[config.mk]
export PLATFORM = ihp-sg13g2
export DESIGN_NAME = mem_port_arbiter
export DESIGN_NICKNAME = d
export VERILOG_FILES = /design/src/rtl/mem_port_arbiter.sv
export SDC_FILE = /design/constraint.sdc
export NUM_CORES = 1
export LEC_CHECK = 0
export BUFFER_PORTS_ARGS = -buffer_cell sg13g2_buf_1
export CORE_MARGIN = 24
export CORE_UTILIZATION = 45
export DETAILED_ROUTE_END_ITERATION = 6
export PLACE_DENSITY_LB_ADDON = 0.2
export SLEW_MARGIN = 20
export SYNTH_ARGS = -nofsm -noshare
export SYNTH_HDL_FRONTEND = slang
export SYNTH_SLANG_ARGS = --single-unit
[constraint.sdc]
create_clock -name clk -period 2.25 [get_ports clk]
set_clock_uncertainty 0.1 [all_clocks]
set_input_delay 0.5625 -clock clk [delete_from_list [all_inputs] [get_ports clk]]
set_output_delay 0.5625 -clock clk [all_outputs]
set_load 0.01 [all_outputs]
[src/rtl/mem_port_arbiter.sv]
// Round-robin arbiter sharing one fixed-latency single-port memory between fetch (IF) and data (DM).
// Req-to-valid takes MEM_LATENCY+2 cycles; the losing port sees stall until its own access completes.
module mem_port_arbiter #(
   parameter int A_WIDTH     = 32,
   parameter int D_WIDTH     = 32,
   parameter int MEM_LATENCY = 2
) (
   input  logic               clk,
   input  logic               rst_n,
   input  logic               if_req,
   input  logic [A_WIDTH-1:0] if_addr,
   output logic [D_WIDTH-1:0] if_rdata,
   output logic               if_valid,
   output logic               if_stall,
   input  logic               dm_req,
   input  logic               dm_we,
   input  logic [A_WIDTH-1:0] dm_addr,
   input  logic [D_WIDTH-1:0] dm_wdata,
   output logic [D_WIDTH-1:0] dm_rdata,
   output logic               dm_valid,
   output logic               dm_stall,
   output logic               mem_en,
   output logic               mem_we,
   output logic [A_WIDTH-1:0] mem_addr,
   output logic [D_WIDTH-1:0] mem_wdata,
   input  logic [D_WIDTH-1:0] mem_rdata
);

   typedef enum logic [1:0] {IDLE, ISSUE, WAIT, DONE} state_t;

   localparam logic       PORT_IF = 1'b0;
   localparam logic       PORT_DM = 1'b1;
   localparam logic [3:0] LAT     = 4'(MEM_LATENCY);

   state_t             state_q, state_d;
   logic [3:0]         cnt_q, cnt_d;
   logic               grant_q, grant_d;
   logic               last_grant_q, last_grant_d;
   logic               we_q, we_d;
   logic [A_WIDTH-1:0] addr_q, addr_d;
   logic [D_WIDTH-1:0] wdata_q, wdata_d;
   logic [D_WIDTH-1:0] if_rdata_q, if_rdata_d;
   logic [D_WIDTH-1:0] dm_rdata_q, dm_rdata_d;

   always_ff @(posedge clk or negedge rst_n) begin
      if (!rst_n) begin
         state_q      <= IDLE;
         cnt_q        <= '0;
         grant_q      <= PORT_IF;
         last_grant_q <= PORT_IF;
         we_q         <= 1'b0;
         addr_q       <= '0;
         wdata_q      <= '0;
         if_rdata_q   <= '0;
         dm_rdata_q   <= '0;
      end else begin
         state_q      <= state_d;
         cnt_q        <= cnt_d;
         grant_q      <= grant_d;
         last_grant_q <= last_grant_d;
         we_q         <= we_d;
         addr_q       <= addr_d;
         wdata_q      <= wdata_d;
         if_rdata_q   <= if_rdata_d;
         dm_rdata_q   <= dm_rdata_d;
      end
   end

   always_comb begin
      state_d      = state_q;
      cnt_d        = cnt_q;
      grant_d      = grant_q;
      last_grant_d = last_grant_q;
      we_d         = we_q;
      addr_d       = addr_q;
      wdata_d      = wdata_q;
      if_rdata_d   = if_rdata_q;
      dm_rdata_d   = dm_rdata_q;
      case (state_q)
         IDLE: begin
            if (if_req || dm_req) begin
               // On a tie the port that lost last time wins, so neither can starve.
               if (if_req && dm_req) grant_d = ~last_grant_q;
               else                  grant_d = dm_req ? PORT_DM : PORT_IF;
               last_grant_d = grant_d;
               if (grant_d == PORT_DM) begin
                  addr_d  = dm_addr;
                  we_d    = dm_we;
                  wdata_d = dm_wdata;
               end else begin
                  addr_d  = if_addr;
                  we_d    = 1'b0;
               end
               state_d = ISSUE;
            end
         end
         ISSUE: begin
            cnt_d   = 4'd1;
            state_d = WAIT;
         end
         WAIT: begin
            if (cnt_q == LAT) begin
               if (!we_q) begin
                  if (grant_q == PORT_DM) dm_rdata_d = mem_rdata;
                  else                    if_rdata_d = mem_rdata;
               end
               cnt_d   = '0;
               state_d = DONE;
            end else begin
               cnt_d = cnt_q + 4'd1;
            end
         end
         DONE:    state_d = IDLE;
         default: state_d = IDLE;
      endcase
   end

   assign mem_en    = (state_q == ISSUE);
   assign mem_we    = mem_en & we_q;
   assign mem_addr  = addr_q;
   assign mem_wdata = wdata_q;
   assign if_valid  = (state_q == DONE) && (grant_q == PORT_IF);
   assign dm_valid  = (state_q == DONE) && (grant_q == PORT_DM);
   assign if_rdata  = if_rdata_q;
   assign dm_rdata  = dm_rdata_q;
   assign if_stall  = if_req & ~if_valid;
   assign dm_stall  = dm_req & ~dm_valid;

endmodule

Yosys cells after proc, flatten, opt, wreduce, memory -nomap -nowiden
Index checks and enable logic that the tools add are counted. W data, S select, Z words.

Add/subtract/negate cells: 1. Eq/ne operators: 6. Muxes and demuxes: 11. Bitwise gates (word level): 7. Reductions and logical operators: 11.

Operator list (count): $mux W32 (1); $pmux W2 S4 (1); $pmux W4 S2 (1); $reduce_and A4 Y1 (2); $mux W1 (5); $add A4 B1 Y4 const B (1); $eq A2 B2 Y1 const B (2); $eq A4 B2 Y1 const B (1); $mux W2 (2); $mux W4 (1); $ne A2 B2 Y1 const B (2); $not A1 Y1 (4); $reduce_and A2 Y1 (2); $and A1 B1 Y1 (3); $logic_and A1 B1 Y1 (3); $reduce_and A3 Y1 (1); $eq A2 B1 Y1 const B (1); $logic_not A2 Y1 (1); $reduce_bool A2 Y1 (1); $logic_or A1 B1 Y1 (1).

Register bits: 136. Input bits: 133. Word-level logic and storage cells: 44.

Logic depth before layout (Yosys ltp)
Gate-level depths: netlist of run 1.

Depth after elaboration: 5. Gate-level depth with buffers: 7. Depth with buffers taken out: 4.

Worst setup path after synthesis of run 1
OpenSTA, ideal clock, no wires.

Kind: input port to flip-flop. Start: in if_req. End: reg wdata_q[16], in the netlist mem_wdata[16]. Setup time: 0.122 ns. Arrival: 1.234 ns. Data required time: 2.028 ns. Slack: 0.795 ns. Cell stages on the path: 7. Path buffers: 3. Cells stage by stage: nand2_1 > and2_1 > buf_2 > nand2_1 > buf_4 > buf_2 > mux2_1.

Longest elaborated chain between the ends: 5. Elaborated cells between the ends (all ways): 6.

Ends and longest elaborated chain: from (decl) (line 10) `input logic if_req,`; $logic_and A1 B1 Y1 (line 83) `if (if_req && dm_req) grant_d = ~last_grant_q;`; $mux W1 (line 83); $mux W1 (line 81) `if (if_req || dm_req) begin`; $mux W1 (line 79) `case (state_q)`; $reduce_and A3 Y1 (no line) *; to (signal assigned) (line 63) `wdata_q <= wdata_d;`; to (decl) (line 41) `logic [D_WIDTH-1:0] wdata_q, wdata_d;`.

Mark *: on every way between the ends. The rest lies on a longest branch, timed or not. The select of a mux whose other input is x is not followed. A chain may end at the register's enable or synchronous reset.

Final worst setup path of run 1
Start: reg state_q[0]. End: out if_stall.

Longest elaborated chain between the ends: 4.

Ends and longest elaborated chain: from (decl) (line 35) `state_t state_q, state_d;`; from (signal assigned) (line 57) `state_q <= state_d;`; $eq A2 B2 Y1 (line 122) `assign if_valid = (state_q == DONE) && (grant_q == PORT_IF);`; $logic_and A1 B1 Y1 (line 122); $not A1 Y1 (line 126) `assign if_stall = if_req & ~if_valid;`; $and A1 B1 Y1 (line 126); to (decl) (line 14) `output logic if_stall,`.

No other way between the ends.

==> results.txt, run 1 <==
----------------------------------------------------
[Clock network]
  CTS root buf ... sg13g2_buf_8
  Num CTS Buffers ... 49
  Post-CTS Hold Buffers ... 0
  Post-CTS resize count ... 0
  Clock Pin Slew Worst Setup and Hold Paths ... 0.02 ns
  Post-CTS Setup Repair Bufs ... 0
  Number of clock sinks ... 136
  Deepest level of the CTS H-tree ... 5
  Clock latency reported for the late side of the worst-skew pair ... 0.37 ns
  Clock tree from TritonCTS ... built
  Largest buffer count on any clock path ... 3

[Detailed routing]
  Post-detailed-routing wire length ... 25700 um
  Count of vias placed by the detailed router ... 4535
  Wl on Metal2 ... 13300 um
  Avg Vias per Cell ... 5.65
  Detailed router's first-iteration violation count ... 233
  Wire length per cell ... 31.9 um
  Antenna violation net count after detailed routing ... 0
  DRC violation count after routing ... 0
  Total length of routed Metal4 wires ... 506 um
  Metal3 routed WL ... 11800 um
  Number of optimization iterations in the first detailed-route pass ... 4

[Global routing]
  Overall Global Routing Usage ... 0.0862
  Congestion Overflow GR ... 0
  First-pass GRT wire length ... 37500 um
  Metal3 track demand over resource ... 0.140
  GRT busiest layer ... Metal2
  Antenna violations before repair ... 0
  Largest net degree at the start of global routing ... 17
  Routing usage on Metal4 ... 0.00202
  Vias in the first global route ... 5051
  Metal2 capacity usage during global routing ... 0.211

[STA]
  Relative slew margins ... 0.812
  Fraction of the cycle the final worst path needs ... 0.795
  Setup repair after global routing missed its margin ... false
  Actual slew at the worst max-slew pin ... 0.472 ns
  Hold slack ... 0.196 ns
  Hold Vio Cnt, Final ... 0
  Final setup viols ... 0
  Highest Clock Rate ... 559 MHz
  Min Clock Period, post-route ... 1.79 ns
  Number of max-fanout violations in the final report ... 1
  Worst Setup Slack, final ... 0.461 ns
  Max-slew violation total from the final report ... 0
  Setup tns final ... 0 ns

[Die]
  Die area ... 39800 um2
  Tap cell count ... 0
  Number of placement rows ... 39
  Chip Width ... 200 um
  Core footprint ... 22300 um2
  Initial cell density of the core ... 0.464
  Overall die height ... 200 um
  Top-level port count ... 267

[Finish]
  Highest-count cells in the layout ignoring fill and taps ... sg13g2_buf_1 (326), sg13g2_dfrbpq_1 (136), sg13g2_mux2_1 (76), sg13g2_inv_1 (45), sg13g2_nand2_1 (42)
  Final non-filler cell area ... 13900 um2
  Total area of sequential cells ... 6660 um2
  Ant. Diodes ... 0
  Total of fill cells in the finished design ... 1094
  Multi-input gate area ... 3100 um2
  Proportion of layout cells with a drive suffix above 1 ... 0.0971
  Net count of the finished layout ... 930
  Area overhead of the layout relative to synthesis ... 34.9%
  Most common cell after layout, fill and taps aside ... sg13g2_buf_1

[Yosys]
  Syn nets ... 576
  Netlist area before placement ... 10300 um2
  Post-synthesis cell type count ... 25
  Commonest register cell after synthesis ... sg13g2_dfrbpq_1
  Post-synthesis sequential element count ... 136
  Per-instance average area after synthesis ... 23.3 um2
  Cells after synthesis ... 443
  Yosys synthesis warning count ... 1
  Sequential-to-total area share from yosys stat ... 0.645

[Setup path]
  Category of the worst setup path launch point ... flop
  Slowest stage cell, crit path ... sg13g2_dfrbpq_1
  Crit Path Category ... flop to output pin
  Critical Path RT ... 1.59 ns
  Signal arrival time at the worst endpoint ... 1.13 ns
  Highest cell delay on the worst timing path ... 0.24 ns
  Endpoint kind of the worst setup timing path ... output pin
  Worst path top cell family by delay ... simple AND/OR/NAND/NOR gates
  Series of cell instances along the critical path ... inv_1 > nor3_1 > nor2b_1 > buf_1
  Buf/Inv on CP ... 2
  Largest fanout of any net on the critical path ... 6

[Pwr]
  Pwr dens ... 772 nW/um2
  Switching share of power ... 0.236
  Pint ... 0.00823 W
  Relative contribution of sequential cells to total power ... 0.497
  Worst IR Drop VDD ... 6.93 mV
  Pwr Total ... 0.0108 W
  Leakage ... 633 nW
  Net Switching ... 0.00254 W
  Clock group share of total power ... 0.277
  Comb power frac ... 0.226

[Placement]
  Instance area after placement ... 12400 um2
  HPWL after detailed placement ... 21000 um
  Global placer's final weighted congestion ... 0.598
  Dpl ws ... 0.476 ns
  # port buffers ... 266

[Job]
  Max-Cap Viols ... 0

[Min path]
  Type of the worst min-delay path ... flop to flop

[Run status]
  Failing checks ... max-fanout violations
  Run status ... complete, but fails checks

----------------------------------------------------
==> worst reg2reg max path, delay by kind of cell, from the launching register on <==
| kind | cells | stage delay (ns) |
|---|---|---|
| flops | 1 | 0.22 |
| buf+inv | 3 | 0.54 |
| mux | 1 | 0.19 |
| simple gates | 3 | 0.45 |
==> final cells by class <==
cell class                      count  area share
Clock buffer                       49       0.108
Clock inverter                      8     0.00312
Inverter                           37      0.0144
Multi-Input combinational cell    241       0.222
Sequential cell                   136       0.478
Timing Repair Buffer              332       0.175
==> metal layers <==
layer	part of all wire	vias to the layer above
Metal3	0.46	75
Metal5	0	-
Metal1	-	2345
Metal4	0.020	0
Metal2	0.52	2115
==> path summary, 6_finish.rpt <==
kind	from	end	slack, ns	cells after the start
min	mem_addr[9]$_DFFE_PN0P_	mem_addr[9]$_DFFE_PN0P_	0.20	2
min in group asynchronous	rst_n	mem_wdata[20]$_DFFE_PN0P_	0.49	1
max	state_q[0]$_DFFE_PN0P_	if_stall	0.46	4
max in group asynchronous	rst_n	if_rdata[23]$_DFFE_PN0P_	1.01	3
max reg2reg	state_q[0]$_DFFE_PN0P_	dm_rdata[31]$_DFFE_PN0P_	0.64	7
min reg2reg	mem_addr[9]$_DFFE_PN0P_	mem_addr[9]$_DFFE_PN0P_	0.20	2
==> power by group through the flow <==
stage	Sequential, W	Combinational (W)	Clock (W)
after CTS	0.00536	0.00248	0.00301
after floorplan	0.00550	0.00118	0
after global placement	0.00535	0.00242	0
after detailed placement	0.00537	0.00247	0
after global routing	0.00546	0.00267	0.00313
final	0.00535	0.00243	0.00298
==> cells in the mapped netlist, types with 5 or more instances <==
| master | n | share of area |
|---|---|---|
| sg13g2_a22oi_1 | 33 | 0.035 |
| sg13g2_o21ai_1 | 9 | 0.0079 |
| sg13g2_mux2_2 | 20 | 0.039 |
| sg13g2_nand2_1 | 42 | 0.029 |
| sg13g2_buf_8 | 7 | 0.016 |
| sg13g2_buf_4 | 5 | 0.0070 |
| sg13g2_dfrbpq_1 | 136 | 0.64 |
| sg13g2_buf_1 | 11 | 0.0077 |
| sg13g2_inv_1 | 37 | 0.019 |
| sg13g2_a21oi_1 | 34 | 0.030 |
| sg13g2_buf_2 | 6 | 0.0053 |
| sg13g2_mux2_1 | 76 | 0.13 |
| sg13g2_nor2b_1 | 5 | 0.0044 |
==> kinds of logic after synthesis <==
group / share of synthesized area
AOI/OAI and AO/OA: 0.0724
and+or+nand+nor: 0.0541
DFF: 0.645
buffers and inverters: 0.0555
muxes: 0.172
xor gates and xnor gates: 0.00140
==> state kept, by name, indices dropped and copies added, names as in the netlist <==
| register | flops |
|---|---|
| dm_rdata | 32 |
| if_rdata | 32 |
| mem_addr | 32 |
| mem_wdata | 32 |
| cnt_q | 4 |
| state_q | 2 |
| last_grant_q | 1 |
| we_q | 1 |
==> stage by stage <==
stage	cells	util
after floorplan	443	-
after detailed placement	746	0.556
after global placement	746	0.556
after global routing	803	0.626
final	803	0.626
after CTS	803	0.626
Note: power is estimated with default switching activity, not from simulation.
==> run 2, diff against run 1 <==
- CORE_UTILIZATION: 45 -> 44
- clock period: 2.25 -> 1.5 ns (I/O delays scaled with it)
==> run 2 against run 1 <==
Against the previous run: the run still ends with max-fanout violations unresolved; clock-buffer cell count did not move; power grew 51%; register-to-register slack worse by 0.49 ns; cell area increased by 2.6%; non-clock buffer count increased by 11; setup slack got worse by 0.39 ns; flip-flop and latch count unchanged; cell count increased by 1.4%; via count rose by 0.71%; critical path depth up 1; routed wire length is 1.5% higher; largest cell class unchanged; largest power group unchanged.
==> results.txt, run 2 (same netlist as run 1, synthesis figures left out) <==
----------------------------------------------------
[STA]
  Relative slew margins ... 0.836
  Min Clock Period, post-route ... 1.43 ns
  Fraction of the cycle the final worst path needs ... 0.955
  Max-slew violation total from the final report ... 0
  Actual slew at the worst max-slew pin ... 0.412 ns
  Hold Vio Cnt, Final ... 0
  Highest Clock Rate ... 698 MHz
  Worst Setup Slack, final ... 0.0675 ns
  Number of max-fanout violations in the final report ... 1
  Final setup viols ... 0

[Placement]
  Global placer's final weighted congestion ... 0.618
  # port buffers ... 266
  Placed Instances ... 756
  HPWL after detailed placement ... 21400 um
  Dpl ws ... 0.00218 ns
  Instance area after placement ... 12700 um2

[Die]
  Initial cell density of the core ... 0.458
  Overall die height ... 201 um
  Number of placement rows ... 39
  Chip Width ... 201 um
  Core footprint ... 22600 um2
  Top-level port count ... 267
  Die area ... 40500 um2
  Tap cell count ... 0

[Pwr]
  Pwr dens ... 1130 nW/um2
  Worst IR Drop VDD ... 19.9 mV
  Leakage ... 636 nW

[Finish]
  Most common cell after layout, fill and taps aside ... sg13g2_buf_1
  Area overhead of the layout relative to synthesis ... 38.4%
  Final cell count without fillers ... 814
  Proportion of layout cells with a drive suffix above 1 ... 0.139
  Ant. Diodes ... 0
  Net count of the finished layout ... 941
  Final non-filler cell area ... 14300 um2
  Highest-count cells in the layout ignoring fill and taps ... sg13g2_buf_1 (309), sg13g2_dfrbpq_1 (133), sg13g2_mux2_1 (76), sg13g2_buf_8 (46), sg13g2_inv_1 (43)

[Detailed routing]
  Wire length per cell ... 32.0 um
  Number of optimization iterations in the first detailed-route pass ... 4
  Count of vias placed by the detailed router ... 4567
  DRC violation count after routing ... 0
  Post-detailed-routing wire length ... 26000 um
  Detailed router's first-iteration violation count ... 168
  Avg Vias per Cell ... 5.61
  Antenna violation net count after detailed routing ... 0

[Setup path]
  Series of cell instances along the critical path ... buf_8 > inv_2 > nor3_2 > nor2b_1 > buf_2
  Crit Path Category ... flop to output pin
  Length in cells of the worst reg-to-reg path ... 6
  Slowest stage cell, crit path ... sg13g2_dfrbpq_2
  Category of the worst setup path launch point ... flop
  Highest cell delay on the worst timing path ... 0.21 ns
  Largest fanout of any net on the critical path ... 5
  Endpoint kind of the worst setup timing path ... output pin
  Worst path top cell family by delay ... flip-flops
  Register-to-register path setup slack ... 0.15 ns
  Critical Path RT ... 1.02 ns
  Reg-to-Reg Start ... cnt_q[0]$_DFFE_PN0P_
  FF-to-FF End ... if_rdata[23]$_DFFE_PN0P_
  Buf/Inv on CP ... 3
  Signal arrival time at the worst endpoint ... 0.96 ns

[Clock network]
  Largest buffer count on any clock path ... 3
  Clock latency reported for the late side of the worst-skew pair ... 0.36 ns
  Num CTS Buffers ... 49
  Deepest level of the CTS H-tree ... 5
  Number of clock sinks ... 136
  CTS root buf ... sg13g2_buf_8
  Clock Pin Slew Worst Setup and Hold Paths ... 0.02 ns
  Clock tree from TritonCTS ... built

[Run status]
  Run status ... complete, but fails checks
  Failing checks ... max-fanout violations

[Min path]
  Type of the worst min-delay path ... input port to flop
  Number of cells on the worst hold path ... 3
  Hold path startpoint ... if_addr[16]
  Terminating pin of the worst hold path ... mem_addr[16]$_DFFE_PN0P_

[Global routing]
  First-pass GRT wire length ... 37700 um
  Overall Global Routing Usage ... 0.0851
  Vias in the first global route ... 5057
  Largest net degree at the start of global routing ... 17
  Antenna violations before repair ... 0
  Congestion Overflow GR ... 0

[Job]
  Max-Cap Viols ... 0

----------------------------------------------------
run 2: what timing repair did:
item / CTS / global route
setup endpoints to repair: 5 / 5
setup buffers: 0 / 1
pin swaps: 0 / 1
hold buffers: 0 / 0
resized for setup: 5 / 5
run 2: final cells by class:
type | instances | area [um2]
clock inverter | 8 | 43.5
clock buffer | 49 | 1500
multi-input combinational | 241 | 3110
sequential | 136 | 6670
fill | 1099 | 8260
inverter | 37 | 205
timing repair buffer | 343 | 2780
run 2: power breakdown:
part	internal, W	switching (W)
sequential	0.00739	0.000655
combinational	0.00186	0.00187
clock	0.00317	0.00129
run 2: worst min-delay path, delay by kind of cell:
family / cells / cell delay (ns)
simple gates: 1 / 0.03
compound gates: 1 / 0.05
buf+inv: 1 / 0.05
run 2: worst max-delay path by stage:
stage,slack [ns],to,from,cells after the start
after floorplan,0.23,mem_wdata[16]$_DFFE_PN0P_,if_req,7
after global placement,0.06,mem_wdata[31]$_DFFE_PN0P_,if_req,6
after detailed placement,0.002,mem_wdata[0]$_DFFE_PN0P_,if_req,6
after CTS,-0.002,if_stall,state_q[1]$_DFFE_PN0P_,5
after global routing,-0.004,if_stall,state_q[1]$_DFFE_PN0P_,5
final,0.07,if_stall,state_q[1]$_DFFE_PN0P_,5
run 2: metal layers:
metal	vias up	global-route usage	wire, um
Metal5	-	0	1
Metal4	2	0.00144	457
Metal3	83	0.135	11700
Metal2	2104	0.212	13900
Metal1	2378	-	-
run 2: metrics by stage:
stage | total power [W] | setup TNS, ns | utilization | hold WS [ns]
2_1_floorplan | 0.0100 | 0 | - | 0.182
3_3_place_gp | 0.0117 | 0 | 0.563 | 0.182
3_5_place_dp | 0.0118 | 0 | 0.563 | 0.188
4_1_cts | 0.0164 | -0.00234 | 0.633 | 0.0544
5_1_grt | 0.0170 | -0.00370 | 0.634 | 0.0529
6_report | 0.0162 | 0 | 0.634 | 0.0727
==> run 3, diff against run 2 <==
- CORE_UTILIZATION: 44 -> 40
- PLACE_DENSITY: unset -> 0.83
- PLACE_DENSITY_LB_ADDON: 0.2 -> unset
==> run 3 against run 2 <==
Against the previous run: the run still ends with max-fanout violations unresolved; sequential share of layout area increased by 0.74 points; largest cell class unchanged; first-iteration DRC count rose by 3.6%; global-route usage is 0.78 points lower; non-clock buffer count decreased by 9; power is 0.38% lower; cell count is 1.1% lower; register-to-register slack hardly changed.
==> results.txt, run 3 (same netlist as run 1, synthesis figures left out) <==
----------------------------------------------------
[Placement]
  HPWL after detailed placement ... 21100 um
  Global placer's final weighted congestion ... 0.575
  Dpl ws ... 0.0437 ns
  # port buffers ... 266

[Die]
  Overall die height ... 209 um
  Die area ... 43600 um2
  Chip Width ... 209 um
  Number of placement rows ... 41
  Initial cell density of the core ... 0.416
  Core footprint ... 24800 um2
  Top-level port count ... 267
  Tap cell count ... 0

[Setup path]
  Length in cells of the worst reg-to-reg path ... 5
  Category of the worst setup path launch point ... flop
  Largest fanout of any net on the critical path ... 6
  Endpoint kind of the worst setup timing path ... output pin
  Signal arrival time at the worst endpoint ... 0.97 ns
  Slowest stage cell, crit path ... sg13g2_dfrbpq_2
  Crit Path Category ... flop to output pin
  FF-to-FF End ... dm_rdata[21]$_DFFE_PN0P_
  Critical Path RT ... 1.02 ns
  Register-to-register path setup slack ... 0.15 ns
  Series of cell instances along the critical path ... inv_2 > nor3_2 > nor2b_1 > buf_1
  Highest cell delay on the worst timing path ... 0.22 ns
  Reg-to-Reg Start ... cnt_q[0]$_DFFE_PN0P_

[Pwr]
  Worst IR Drop VDD ... 11.1 mV
  Leakage ... 790 nW
  Net Switching ... 0.00382 W
  Relative contribution of sequential cells to total power ... 0.496
  Clock group share of total power ... 0.276
  Pwr dens ... 1150 nW/um2
  Switching share of power ... 0.236
  Pint ... 0.0124 W
  Comb power frac ... 0.228

[STA]
  Actual slew at the worst max-slew pin ... 0.228 ns
  Hold Vio Cnt, Final ... 0
  Highest Clock Rate ... 692 MHz
  Final setup viols ... 0
  Number of max-fanout violations in the final report ... 1
  Relative slew margins ... 0.909
  Worst Setup Slack, final ... 0.0543 ns
  Max-slew violation total from the final report ... 0
  Setup repair after global routing missed its margin ... false
  Setup tns final ... 0 ns
  Min Clock Period, post-route ... 1.45 ns
  Fraction of the cycle the final worst path needs ... 0.964

[Detailed routing]
  Count of vias placed by the detailed router ... 4446
  Detailed router's first-iteration violation count ... 174
  Wire length per cell ... 31.9 um
  Post-detailed-routing wire length ... 25700 um
  Number of optimization iterations in the first detailed-route pass ... 4
  DRC violation count after routing ... 0
  Avg Vias per Cell ... 5.52
  Antenna violation net count after detailed routing ... 0

[Clock network]
  Number of clock sinks ... 136
  Clock Pin Slew Worst Setup and Hold Paths ... 0.03 ns
  Largest buffer count on any clock path ... 3
  Num CTS Buffers ... 49
  Post-CTS Hold Buffers ... 0
  Clock tree from TritonCTS ... built
  Deepest level of the CTS H-tree ... 5
  CTS root buf ... sg13g2_buf_8
  Clock latency reported for the late side of the worst-skew pair ... 0.36 ns

[Min path]
  Number of cells on the worst hold path ... 3
  Type of the worst min-delay path ... input port to flop
  Terminating pin of the worst hold path ... mem_addr[26]$_DFFE_PN0P_
  Hold path startpoint ... if_addr[26]

[Global routing]
  Antenna violations before repair ... 0
  Congestion Overflow GR ... 0
  Largest net degree at the start of global routing ... 17
  Vias in the first global route ... 4824
  First-pass GRT wire length ... 36900 um
  Overall Global Routing Usage ... 0.0773

[Finish]
  Ant. Diodes ... 0
  Proportion of layout cells with a drive suffix above 1 ... 0.128
  Area overhead of the layout relative to synthesis ... 36.2%
  Most common cell after layout, fill and taps aside ... sg13g2_buf_1
  Highest-count cells in the layout ignoring fill and taps ... sg13g2_buf_1 (308), sg13g2_dfrbpq_1 (134), sg13g2_mux2_1 (76), sg13g2_inv_1 (44), sg13g2_nand2_1 (42)
  Final design utilization ... 0.567
  Net count of the finished layout ... 932

[Run status]
  Failing checks ... max-fanout violations
  Run status ... complete, but fails checks

[Job]
  Max-Cap Viols ... 0

----------------------------------------------------
==> run 3: cell count changes in the layout (fill, tap and decap cells not counted), sizes merged <==
cell	previous run	this run
buf	392	383
==> run 3: metal layers <==
| metal | GRT usage | vias up | wire (um) |
|---|---|---|---|
| Metal1 | - | 2360 | - |
| Metal3 | 0.123 | 55 | 11400 |
| Metal5 | 0 | - | 0 |
| Metal2 | 0.194 | 2031 | 13900 |
| Metal4 | 0 | 0 | 311 |
==> run 3: worst max path at each step <==
stage	from	endpoint	slack, ns	cells past startpoint
2_1_floorplan	if_req	mem_wdata[16]$_DFFE_PN0P_	0.23	7
3_3_place_gp	if_req	mem_wdata[14]$_DFFE_PN0P_	0.08	7
3_5_place_dp	if_req	mem_wdata[6]$_DFFE_PN0P_	0.04	7
4_1_cts	state_q[0]$_DFFE_PN0P_	if_stall	0.003	4
5_1_grt	state_q[0]$_DFFE_PN0P_	if_stall	0.003	4
6_report	state_q[0]$_DFFE_PN0P_	if_stall	0.05	4
==> run 3: power groups by stage <==
stage	Combinational [W]	Sequential, W	Clock [W]
after floorplan	0.00177	0.00826	0
after global placement	0.00361	0.00799	0
after detailed placement	0.00371	0.00805	0
after CTS	0.00374	0.00804	0.00452
after global routing	0.00403	0.00818	0.00469
final	0.00369	0.00802	0.00447
==> run 3: layout make-up <==
type	count	area, um2
clock buffers	49	1500
clock inverters	8	43.5
fillers	1263	10800
inverters	37	203
multi-input cells	241	3110
flip-flops and latches	136	6670
repair buffers	334	2550
==> run 3: worst max-delay path: cells and delay by family (launching register included) <==
| family | cells | cell delay [ns] |
|---|---|---|
| buffers and inverters | 2 | 0.18 |
| flip-flops | 1 | 0.22 |
| AND/OR/NAND/NOR | 2 | 0.22 |
==> run 3: through the flow <==
stage	cell area, um2	total power [W]	cells	hold slack [ns]
2_1_floorplan	10300	0.0100	443	0.182
3_3_place_gp	12500	0.0116	748	0.182
3_5_place_dp	12500	0.0118	748	0.187
4_1_cts	14100	0.0163	805	0.0510
5_1_grt	14100	0.0169	805	0.0455
6_report	14100	0.0162	805	0.0746
==> run 3: what timing repair did <==
item                       4_1_cts  5_1_grt
setup buffers                    0        0
setup endpoints to repair        3        3
pin swaps                        0        0
resized for setup                4        3
